--- src/rtl/alu_issue_wb.sv ---
// Operand-issue / writeback stage for the 8-bit ALU: serial IDLE -> EXEC -> WB per instruction.
// Optional ALU_ISSUE_R0_ZERO_EN makes r0 read as zero and ignore writes.
module alu_issue_wb #(
  parameter int unsigned DW = 8,
  parameter int unsigned AW = 3,
  localparam int unsigned IW = 5 + 3 * AW + DW
) (
  input  logic          clk,
  input  logic          rst,
  input  logic [IW-1:0] instr,
  input  logic          instr_valid,
  output logic          instr_ready,
  output logic [DW-1:0] aye,
  output logic [DW-1:0] bee,
  output logic [DW-1:0] lit,
  output logic [4:0]    calu,
  input  logic [DW-1:0] cee,
  output logic          wb_valid,
  output logic [AW-1:0] wb_addr,
  output logic [DW-1:0] wb_data,
  output logic          ill_op,
  input  logic [AW-1:0] dbg_addr,
  output logic [DW-1:0] dbg_data
);

  typedef enum logic [1:0] {StIdle, StExec, StWb} state_e;

  state_e          state_q, state_d;
  logic [4:0]      op_in;
  logic [AW-1:0]   rd_in, ra_in, rb_in;
  logic [DW-1:0]   lit_in;
  logic [4:0]      op_q;
  logic [AW-1:0]   rd_q;
  logic [DW-1:0]   aye_q, bee_q, lit_q, res_q;
  logic            ill_q;
  logic [DW-1:0]   rf [2**AW];
  logic            legal, accept, rf_we;

  assign op_in  = instr[IW-1 -: 5];
  assign rd_in  = instr[IW-6 -: AW];
  assign ra_in  = instr[IW-6-AW -: AW];
  assign rb_in  = instr[IW-6-2*AW -: AW];
  assign lit_in = instr[DW-1:0];

  assign legal       = op_in inside {[5'h01:5'h08], [5'h11:5'h13], [5'h15:5'h17]};
  // Ready depends on state only; reset forces it low while asserted.
  assign instr_ready = (state_q == StIdle) && !rst;
  assign accept      = instr_valid && instr_ready;

`ifdef ALU_ISSUE_R0_ZERO_EN
  assign rf_we = (state_q == StWb) && (rd_q != '0);
`else
  assign rf_we = (state_q == StWb);
`endif

  always_comb begin
    state_d = state_q;
    unique case (state_q)
      StIdle:  if (accept && legal) state_d = StExec;
      StExec:  state_d = StWb;
      StWb:    state_d = StIdle;
      default: state_d = StIdle;
    endcase
  end

  always_ff @(posedge clk or posedge rst) begin
    if (rst) begin
      state_q <= StIdle;
      op_q    <= '0;
      rd_q    <= '0;
      aye_q   <= '0;
      bee_q   <= '0;
      lit_q   <= '0;
      res_q   <= '0;
      ill_q   <= 1'b0;
      rf      <= '{default: '0};
    end else begin
      state_q <= state_d;
      ill_q   <= accept && !legal;
      if (accept && legal) begin
        op_q  <= op_in;
        rd_q  <= rd_in;
        aye_q <= rf[ra_in];
        bee_q <= rf[rb_in];
        lit_q <= lit_in;
      end
      if (state_q == StExec) res_q <= cee;
      if (rf_we) rf[rd_q] <= res_q;
    end
  end

  assign aye      = aye_q;
  assign bee      = bee_q;
  assign lit      = lit_q;
  assign calu     = (state_q == StExec) ? op_q : 5'h00;
  assign wb_valid = (state_q == StWb);
  assign wb_addr  = rd_q;
  assign wb_data  = res_q;
  assign ill_op   = ill_q;
  assign dbg_data = rf[dbg_addr];

endmodule

--- config.mk ---
export PLATFORM = ihp-sg13g2
export DESIGN_NAME = alu_issue_wb
export DESIGN_NICKNAME = d
export VERILOG_FILES = /design/src/rtl/alu_issue_wb.sv
export SDC_FILE = /design/constraint.sdc
export NUM_CORES = 1
export LEC_CHECK = 0
export ABC_AREA = 1
export BUFFER_PORTS_ARGS = -buffer_cell sg13g2_buf_2
export CAP_MARGIN = 25
export CORE_AREA = 20 20 192 195
export DETAILED_ROUTE_END_ITERATION = 7
export DIE_AREA = 0 0 212 215
export PLACE_DENSITY = 0.68
export SYNTH_ARGS = -nofsm -noshare
export SYNTH_HDL_FRONTEND = slang
export SYNTH_SLANG_ARGS = --single-unit
export TNS_END_PERCENT = 100
--- constraint.sdc ---
create_clock -name clk -period 5.3 [get_ports clk]
set_input_delay 0.53 -clock clk [delete_from_list [all_inputs] [get_ports clk]]
set_output_delay 0.53 -clock clk [all_outputs]
set_load 0.01 [all_outputs]
==> metrics.md, run 1 <==
| Metric | Value |
|---|---|
| Pint | `2080 uW` |
| IO buf count | `86` |
| Drt initial violations | `337` |
| Die Ht | `215 um` |
| Critical path type | `primary input to output port` |
| Clock Latency Late Sink | `0.30 ns` |
| Global-route wire length before repair | `40.5 mm` |
| Core ar. | `29200 sq um` |
| Die W | `212 um` |
| CP top delay family | `buffers and inverters` |
| Worst hold start | `rf[45]` |
| H-tree levels | `4` |
| Final Skew | `0.00777 ns` |
| Slew Viols, Final | `0` |
| DP HPWL | `22.0 mm` |
| Via count | `6076` |
| Cells after Synth | `906` |
| Cell at the slowest stage of the critical path | `buf_1` |
| Rel. slew slack | `88.9%` |
| Share of layout cells above drive strength 1 | `11.7%` |
| CTS resizes | `0` |
| Sw power | `698 uW` |
| Hold buffer count at cts | `0` |
| Clock power share | `25.0%` |
| GRT overflow | `0` |
| FP Rows | `45` |
| Metal4 usage | `0.218%` |
| Setup_tns | `0 ns` |
| Dpl cell area | `12300 sq um` |
| Mapped Avg Cell Area | `12.8 sq um` |
| # DRC | `0` |
| Reg2Reg Capture Point | `bee[2]` |
| CTS Buffer Depth | `2` |
| Final setup fails | `0` |
| Layout fillers | `1837` |
| Synth Cell Area | `11600 sq um` |
| Routed WL | `27.0 mm` |
| Worst hold path type | `register to register` |
| Routability Congestion | `0.547` |
| DP Cell Count | `1018` |
| CTS tree | `built` |
| CTS Buf Count | `17` |
| Worst Path Max Fanout | `8` |
| Fmax | `482 MHz` |
| Data required, critical path | `4.77 ns` |
| Worst path buffer plus inverter count | `6` |
| Metal2 GRT Util | `19.0%` |
| Vias per cell | `5.84` |
| Syn nets | `942` |
| Total GRT Usage | `7.96%` |
| Setup crit start kind | `primary input` |
| Worst reg-to-reg setup slack | `3.81 ns` |
| Largest net degree at the start of global routing | `17` |
| N_diodes | `0` |
| Failing checks | `fanout limit` |
| Area grow syn2layout | `13.1%` |
| Post-layout util | `44.9%` |
| Initial antenna violation count | `0` |
| Leakage power | `1.07 uW` |
| Reg2reg start | `state_q[0]` |
| Max-fanout violation count | `1` |
| Metal3 Resource Use GR | `13.2%` |
| Worst-Margin Slew | `0.278 ns` |
| Die area | `45600 sq um` |
| Post-synth top flop | `dfrbpq_1` |
| Seq/Total Area, Yosys | `45.2%` |
| Largest area contributor in the netlist | `dfrbpq_1` |
| Flop pwr share | `55.2%` |
| DRT Pass-1 Iters | `4` |
| Crit. End Element | `output port` |
| Post-DR wirelength/cell | `26.0 um` |
| Reg2reg path depth | `8` |
| Clk root buf | `buf_8` |
| IO Count | `87` |
| # Post-CTS Setup Buffers | `0` |
| Initial Utilization | `39.7%` |
| Status | `complete, but fails checks` |
| Non-Filler Instances | `1040` |
| # clock sinks | `107` |
| Worst Hold End | `rf[45]` |
| Synth top area share | `45.2%` |
| Final ANT Viol Nets | `0` |
| Fin. Hold Viols | `0` |
| Clk pin slew, worst setup/hold paths | `0.03 ns` |
| Yosys reg bits | `107` |
| Layout Nets | `1073` |
| Ys Warns | `1` |
| Vias in the first global route | `5900` |
| Busiest grt layer | `Metal2` |
| Period utilization | `39.1%` |
| Slowest Stage Delay on Critical Path | `0.18 ns` |
| RSZ-0062 raised after global routing | `no` |
| N_taps | `0` |
| Critical Path Most Common Cell | `buf_1` |
| Crit-path cells | `buf_2 -> inv_1 -> buf_1 -> buf_1 -> buf_1 -> a21oi_1 -> o21ai_1 -> nand2_1 -> nor2_1 -> a21oi_1 -> buf_2` |
| Netlist cell types | `21` |
| Max Cap Viol | `0` |
| Post-route design area | `13100 sq um` |
| Combinational group share of total power | `19.8%` |
| Net Sw Frac | `25.1%` |
| Minimum clock period | `2.07 ns` |
| WHS Path Cells | `2` |
| Leading post-synthesis cells by cell area | `dfrbpq_1, nand2_1, o21ai_1, nand3_1, inv_1` |
| Most frequent cells in the layout | `nand2_1, dfrbpq_1, inv_1, buf_2, buf_1` |
| Worst Path Arrival | `1.54 ns` |
| Commonest non-fill, non-tap cell in the layout | `nand2_1` |
| VDD IR max | `11.5 mV` |
| WHS | `0.290 ns` |
| Power Density | `212 nW/um^2` |
==> stage by stage <==
stage,setup slack [ns],total power [uW]
after floorplan,2.72,1860
after global placement,3.26,2090
after detailed placement,3.24,2090
after CTS,3.24,2790
after global routing,3.08,2910
final,3.23,2780
==> power by group through the flow <==
stage	registers [uW]	logic [uW]	clock network (uW)
finish	1530	549	695
detailed placement	1540	550	0
global route	1560	622	735
global placement	1540	545	0
floorplan	1510	348	0
CTS	1540	551	708
==> area by class of cell <==
cell class	instances	area, sq um	share of cell area (%)
Clock buffer	17	749	5.71
Inverter	86	481	3.66
Multi-Input combinational cell	655	5230	39.9
Timing Repair Buffer	170	1390	10.6
Clock inverter	5	27.2	0.207
Sequential cell	107	5240	40.0
==> cells in the mapped netlist, types with 4 or more instances <==
| cell type | number |
|---|---|
| a22oi_1 | 8 |
| buf_4 | 11 |
| nor2b_1 | 22 |
| nor3_2 | 4 |
| inv_2 | 4 |
| dfrbpq_1 | 107 |
| a21oi_1 | 48 |
| nand2_1 | 394 |
| buf_1 | 9 |
| buf_8 | 5 |
| buf_2 | 33 |
| o21ai_1 | 80 |
| nand3_1 | 52 |
| nor2_1 | 33 |
| nand2_2 | 6 |
| inv_1 | 81 |
==> worst min-delay path, delay by kind of cell (launching register included) <==
kind	cells	cell delay, ns
flip-flops	1	0.18
AND/OR/NAND/NOR	1	0.04
AO/OA/AOI/OAI	1	0.04
==> how the worst max path moves through the flow <==
stage	startpoint	end	slack [ns]	depth (start not counted)
finish	dbg_addr[2]	dbg_data[0]	3.23	11
detailed placement	dbg_addr[2]	dbg_data[0]	3.24	11
floorplan	rst	aye[0]	2.72	1
global route	dbg_addr[2]	dbg_data[0]	3.08	11
global placement	dbg_addr[2]	dbg_data[0]	3.26	11
CTS	dbg_addr[2]	dbg_data[0]	3.24	11
==> registers in the layout (all words and copies together) (netlist names) <==
register,flops
aye,8
bee,8
ill_op,1
lit,8
op_q,5
rf,64
state_q,2
wb_addr,3
wb_data,8
==> metal layers <==
metal   up-vias  wire length (um)
Metal1     3171                 -
Metal4        0              1520
Metal2     2728             12900
Metal3      177             12500
Metal5        -                 0
==> cell families after synthesis <==
group	count (synthesis)	share of synthesized area (%)
AO/OA/AOI/OAI	136	10.8
AND/OR/NAND/NOR	519	34.3
flip-flops	107	45.2
buffers and inverters	144	9.69
No activity file was read; power rests on OpenSTA's default activity.
==> run 2, diff against run 1 <==
clock period = 2.2 ns   (was 5.3 ns; I/O delays follow)
==> metrics.md, run 2 (synthesized netlist as in run 1, its figures left out) <==
| Metric | Value |
|---|---|
| Most frequent cells in the layout | `nand2_1, dfrbpq_1, buf_1` |
| Clk pin slew, worst setup/hold paths | `0.03 ns (about the same)` |
| # clock sinks | `107 (unchanged)` |
| Failing checks | `fanout limit` |
| Combinational group share of total power | `19.8% (about the same)` |
| Via count | `6180 (+1.7%)` |
| Worst Path Arrival | `1.22 ns (-0.32 ns)` |
| Net Sw Frac | `25.1% (about the same)` |
| Die Ht | `215 um (unchanged)` |
| Reg with most FFs | `rf` |
| FP Rows | `45 (unchanged)` |
| Post-route setup slack | `0.765 ns (-2.46 ns)` |
| CTS tree | `built` |
| Worst hold start | `instr[3]` |
| N_diodes | `0 (unchanged)` |
| Clock Latency Late Sink | `0.31 ns (about the same)` |
| DRT Pass-1 Iters | `5 (+1)` |
| Hold buffer count at cts | `0 (unchanged)` |
| IO Count | `87 (unchanged)` |
| RSZ-0062 raised after global routing | `no` |
| WHS Path Cells | `3 (+1)` |
| Fmax | `697 MHz` |
| # DRC | `0 (unchanged)` |
| Power Density | `508 nW/um^2 (+140%)` |
| IO buf count | `86 (unchanged)` |
| Flop pwr share | `55.1% (about the same)` |
| Core ar. | `29200 sq um (unchanged)` |
| Fin. Hold Viols | `0 (unchanged)` |
| Worst hold path type | `primary input to register` |
| Layout fillers | `1817 (-1.1%)` |
| Pint | `5010 uW (+140%)` |
| Data required, critical path | `1.98 ns (-2.79 ns)` |
| Total GRT Usage | `8.12% (+0.17 points)` |
| Max-fanout violation count | `1 (unchanged)` |
| Busiest grt layer | `Metal2` |
| Final setup fails | `0 (unchanged)` |
| Reg2Reg Capture Point | `bee[1]` |
| Max Cap Viol | `0 (unchanged)` |
| Clk root buf | `buf_8` |
| Max reg flops | `64 (unchanged)` |
| Rel. slew slack | `83.5% (-5.5 points)` |
| Setup_tns | `0 ns (unchanged)` |
| Largest net degree at the start of global routing | `17 (unchanged)` |
| Worst-Margin Slew | `0.415 ns (+0.137 ns)` |
| Metal2 GRT Util | `19.5% (+0.49 points)` |
| Metal3 Resource Use GR | `13.5% (+0.26 points)` |
| Routability Congestion | `0.533 (-2.6%)` |
| Area grow syn2layout | `13.6%` |
| N_taps | `0 (unchanged)` |
| Clock power share | `25.1% (about the same)` |
| Crit. End Element | `output port` |
| Vias per cell | `5.91 (+1.1%)` |
| Worst reg-to-reg setup slack | `0.80 ns (-3.01 ns)` |
| CTS resizes | `0 (unchanged)` |
| Slew Viols, Final | `0 (unchanged)` |
| Critical path type | `primary input to output port` |
| GRT overflow | `0 (unchanged)` |
| DP HPWL | `22.2 mm (+0.65%)` |
| Period utilization | `65.2%` |
| Initial Utilization | `39.7% (unchanged)` |
| Vias in the first global route | `6016 (+2.0%)` |
| Post-DR wirelength/cell | `26.1 um (+0.60%)` |
| Leakage power | `1.07 uW (about the same)` |
| # Post-CTS Setup Buffers | `0 (unchanged)` |
| CTS Buf Count | `17 (unchanged)` |
| Sw power | `1680 uW (+140%)` |
| Worst Path Max Fanout | `8 (unchanged)` |
| Initial antenna violation count | `0 (unchanged)` |
| Reg2reg start | `state_q[0]` |
| Minimum clock period | `1.44 ns` |
| Pre-CTS setup slack | `0.754 ns (-2.49 ns)` |
| Post-layout util | `45.0% (+0.16 points)` |
| Metal4 usage | `0.158% (-0.059 points)` |
| Layout Nets | `1079 (+0.56%)` |
| Die area | `45600 sq um (unchanged)` |
| Final ANT Viol Nets | `0 (unchanged)` |
| Setup crit start kind | `primary input` |
| Final Skew | `0.00505 ns (-0.00272 ns)` |
| Routed WL | `27.3 mm (+1.2%)` |
| Global-route wire length before repair | `41.4 mm (+2.2%)` |
| VDD IR max | `18.3 mV (+59%)` |
| Die W | `212 um (unchanged)` |
| Drt initial violations | `381 (+13%)` |
| Reg2reg path depth | `7 (-1)` |
| Worst Hold End | `lit[3]` |
| Commonest non-fill, non-tap cell in the layout | `nand2_1` |
| CTS Buffer Depth | `2 (unchanged)` |
| Share of layout cells above drive strength 1 | `11.9% (+0.12 points)` |
| Status | `complete, but fails checks` |
| H-tree levels | `4 (unchanged)` |
==> run 2: cell types whose count changed in the layout (fill, tap and decap cells not counted), sizes merged <==
cell / previous run / this run
buf: 187 / 193
==> run 2: cell type report <==
type	instances	area (sq um)	share of cell area, %
multi-input combinational	655	5230	39.7
inverter	86	483	3.67
clock buffer	17	749	5.69
sequential	107	5240	39.8
timing repair buffer	176	1440	10.9
clock inverter	5	27.2	0.207
==> run 2: metal layers <==
metal / wire length (um) / part of all wire, %
Metal2: 13000 / 48
Metal3: 12600 / 46
Metal4: 1610 / 5.9
Metal5: 25 / 0.092
==> run 2: power groups by stage <==
stage	clock network, uW	logic [uW]	registers, uW
after floorplan	0	839	3640
after global placement	0	1310	3710
after detailed placement	0	1330	3710
after CTS	1710	1330	3690
after global routing	1770	1500	3740
final	1680	1330	3680
==> run 2: metrics by stage <==
step	total power, uW	hold slack, ns	instance area [sq um]	std cells
6_report	6690	0.0743	13200	1046
5_1_grt	7010	0.0523	13200	1046
4_1_cts	6730	0.0457	13200	1046
2_1_floorplan	4480	0.268	11600	906
3_3_place_gp	5020	0.279	12400	1024
3_5_place_dp	5040	0.281	12400	1024
==> run 2: how the worst max path moves through the flow <==
stage	end	depth (start not counted)	slack, ns	from
6_report	dbg_data[4]	8	0.76	dbg_addr[2]
5_1_grt	dbg_data[4]	8	0.64	dbg_addr[2]
4_1_cts	dbg_data[4]	8	0.76	dbg_addr[2]
3_5_place_dp	aye[0]	8	0.75	rst
3_3_place_gp	aye[0]	8	0.75	rst
2_1_floorplan	aye[0]	1	0.84	rst
==> run 2: critical path, stage by stage <==
cell     delay (ns)
buf_2          0.11
inv_1          0.08
buf_1          0.14
buf_1          0.20
a21oi_1        0.14
a22oi_1        0.13
a21oi_1        0.10
buf_2          0.10
==> run 3, diff against run 2 <==
ABC_AREA = 0   (was 1)
CORE_AREA = 20 20 182 185   (was 20 20 192 195)
DIE_AREA = 0 0 202 205   (was 0 0 212 215)
PLACE_DENSITY = 0.69   (was 0.68)
clock period = 1.4 ns   (was 2.2 ns; I/O delays follow)
==> metrics.md, run 3 <==
| Metric | Value |
|---|---|
| Status | `complete, but fails checks` |
| Failing checks | `fanout limit` |
| Data required, critical path | `1.26 ns (-0.72 ns)` |
| Fin. Hold Viols | `0 (unchanged)` |
| Clk root buf | `buf_8` |
| Initial antenna violation count | `0 (unchanged)` |
| Period utilization | `85.1%` |
| N_taps | `0 (unchanged)` |
| Reg with most FFs | `rf` |
| Cell at the slowest stage of the critical path | `dfrbpq_1` |
| Crit. End Element | `output port` |
| Non-Filler Instances | `489 (-53%)` |
| FP Rows | `42 (-6.7%)` |
| CTS Buffer Depth | `2 (unchanged)` |
| Worst hold path type | `primary input to register` |
| Rel. slew slack | `89.9% (+6.4 points)` |
| Critical Path Sink | `calu[4]` |
| DP HPWL | `14.4 mm (-35%)` |
| Worst Path Arrival | `1.05 ns (-0.17 ns)` |
| Clock Latency Late Sink | `0.30 ns (about the same)` |
| VDD IR max | `4.88 mV (-73%)` |
| CTS tree | `built` |
| Synth top cells by count | `mux2_1, dfrbpq_1, mux4_1` |
| Post-synth top flop | `dfrbpq_1` |
| DP Cell Count | `459 (-55%)` |
| Via count | `3323 (-46%)` |
| Die W | `202 um (-4.7%)` |
| Cells after Synth | `350 (-61%)` |
| Syn nets | `386 (-59%)` |
| Critical path type | `register to output port` |
| Ys Warns | `1 (unchanged)` |
| Die area | `41400 sq um (-9.1%)` |
| WHS | `0.0222 ns (-0.0520 ns)` |
| Synth Cell Area | `10400 sq um (-11%)` |
| Global-route wire length before repair | `28.8 mm (-31%)` |
| Max-fanout violation count | `1 (unchanged)` |
| Clk pin slew, worst setup/hold paths | `0.03 ns (about the same)` |
| Worst-Margin Slew | `0.253 ns (-0.161 ns)` |
| Layout fillers | `1403 (-23%)` |
| Layout Nets | `522 (-52%)` |
| Top-count cell post-synth | `mux2_1` |
| Fmax | `839 MHz` |
| Max Cap Viol | `0 (unchanged)` |
| Worst Path Max Fanout | `8 (unchanged)` |
| Routed WL | `19.3 mm (-29%)` |
| Core ar. | `25700 sq um (-12%)` |
| Vias per cell | `6.80 (+15%)` |
| Netlist cell types | `24 (+14%)` |
| Reg2reg path depth | `6 (-1)` |
| Total GRT Usage | `6.31% (-1.8 points)` |
| Slew Viols, Final | `0 (unchanged)` |
| Initial Utilization | `40.4% (+0.70 points)` |
| IO buf count | `86 (unchanged)` |
| Worst reg-to-reg setup slack | `0.30 ns (-0.50 ns)` |
| Area grow syn2layout | `15.1%` |
| Crit. Startpoint | `state_q[0]` |
| Setup_tns | `0 ns (unchanged)` |
| Reg2reg start | `state_q[0]` |
| Crit-path cells | `nor2b_1 -> buf_1 -> and2_1 -> buf_2` |
| Slowest Stage Delay on Critical Path | `0.21 ns (about the same)` |
| Area of the multi-input gates | `4470 sq um (-15%)` |
| Most frequent cells in the layout | `mux2_1, dfrbpq_1, buf_2` |
| Largest area contributor in the netlist | `dfrbpq_1` |
| CTS Buf Count | `17 (unchanged)` |
| Post-route design area | `11900 sq um (-9.4%)` |
| N_diodes | `0 (unchanged)` |
| Commonest non-fill, non-tap cell in the layout | `mux2_1` |
| # clock sinks | `107 (unchanged)` |
| Synth top area share | `50.6% (+5.4 points)` |
| Vias in the first global route | `3679 (-39%)` |
| Die Ht | `205 um (-4.7%)` |
| # DRC | `0 (unchanged)` |
| Setup crit start kind | `register` |
| Final setup fails | `0 (unchanged)` |
| Leakage power | `0.953 uW (-11%)` |
| Post-DR wirelength/cell | `39.5 um (+51%)` |
| Drt initial violations | `154 (-60%)` |
| CP top delay family | `buffers and inverters` |
| GRT overflow | `0 (unchanged)` |
| Largest net degree at the start of global routing | `17 (unchanged)` |
| Storage cell area | `5240 sq um (unchanged)` |
| Max reg flops | `64 (unchanged)` |
| Final ANT Viol Nets | `0 (unchanged)` |
| Dpl cell area | `11000 sq um (-11%)` |
| Minimum clock period | `1.19 ns` |
| Reg2Reg Capture Point | `aye[7]` |
| Mapped Avg Cell Area | `29.6 sq um (+130%)` |
| Yosys reg bits | `107 (unchanged)` |
| Worst path buffer plus inverter count | `2 (-3)` |
| Routability Congestion | `0.558 (+4.8%)` |
| Leading post-synthesis cells by cell area | `dfrbpq_1, mux2_1, mux4_1, buf_8, mux2_2` |
| RSZ-0062 raised after global routing | `no` |
| Share of layout cells above drive strength 1 | `29.9% (+18 points)` |
| Power Density | `917 nW/um^2 (+80%)` |
| Stages on the worst setup path | `4 (-4)` |
| IO Count | `87 (unchanged)` |
| H-tree levels | `4 (unchanged)` |
| Final Skew | `0.00530 ns (+0.000252 ns)` |
| DRT Pass-1 Iters | `4 (-1)` |
| Seq/Total Area, Yosys | `50.6% (+5.4 points)` |
run 3: cell types whose count changed in the layout (fill, tap and decap cells not counted), moves of 20 or more:
cell	delta
buf_1	-54
nor2b_1	-21
nand2_1	-393
buf_2	+20
nor2_1	-26
o21ai_1	-80
mux4_1	+48
mux2_1	+120
inv_1	-80
nand3_1	-51
a21oi_1	-48
run 3: area by class of cell:
class	count	area share (%)
multi-input combinational	205	37.4
inverter	1	0.0608
clock inverter	5	0.228
sequential	107	43.9
clock buffer	17	6.28
timing repair buffer	154	12.1
run 3: what timing repair did:
action / in CTS / in global routing
endpoints found under the hold margin: 7 / 1
hold buffers: 7 / 1
setup buffers: 0 / 0
resized for setup: 0 / 0
run 3: worst register-to-register path, stage delays in order, from the launching register on:
cell      delay, ns
dfrbpq_1       0.20
nor3_2         0.15
nand2_2        0.08
a21oi_2        0.09
buf_8          0.11
buf_2          0.16
mux2_2         0.21
run 3: cells by family after synthesis:
kind of cell	count (synthesis)	synth area share, %
AO/OA/AOI/OAI	2	0.263
buffers and inverters	38	6.37
flip-flops	107	50.6
multiplexers	176	40.2
AND/OR/NAND/NOR	27	2.63
run 3: worst min-delay path by stage:
stage                     depth (start not counted)         end  slack [ns]         from
after CTS                                         2  wb_addr[2]      0.0009    instr[16]
after global placement                            1      lit[0]        0.31       lit[0]
after global routing                              2  wb_data[7]      0.0004       cee[7]
final                                             2  wb_data[7]        0.02       cee[7]
after detailed placement                          1      lit[1]        0.31       lit[1]
after floorplan                                   1      ill_op        0.23  instr_valid
run 3: power breakdown:
| group | switching (uW) | internal (uW) |
|---|---|---|
| Clock | 868 | 1720 |
| Combinational | 737 | 1440 |
| Sequential | 563 | 5600 |
| Total | 2170 | 8770 |
run 3: metrics by stage:
step           utilization, %  setup WS, ns  total power [uW]
2_1_floorplan               -         0.115              7630
3_3_place_gp             42.9         0.288              8340
3_5_place_dp             42.9         0.260              8410
4_1_cts                  46.4         0.149             11000
5_1_grt                  46.5        0.0651             11400
6_report                 46.5         0.208             10900
run 3: per-layer routing:
layer | GRT usage, % | routed length, um
Metal2 | 15.2 | 10100
Metal3 | 10.5 | 9040
Metal4 | 0 | 210
Metal5 | 0 | 0
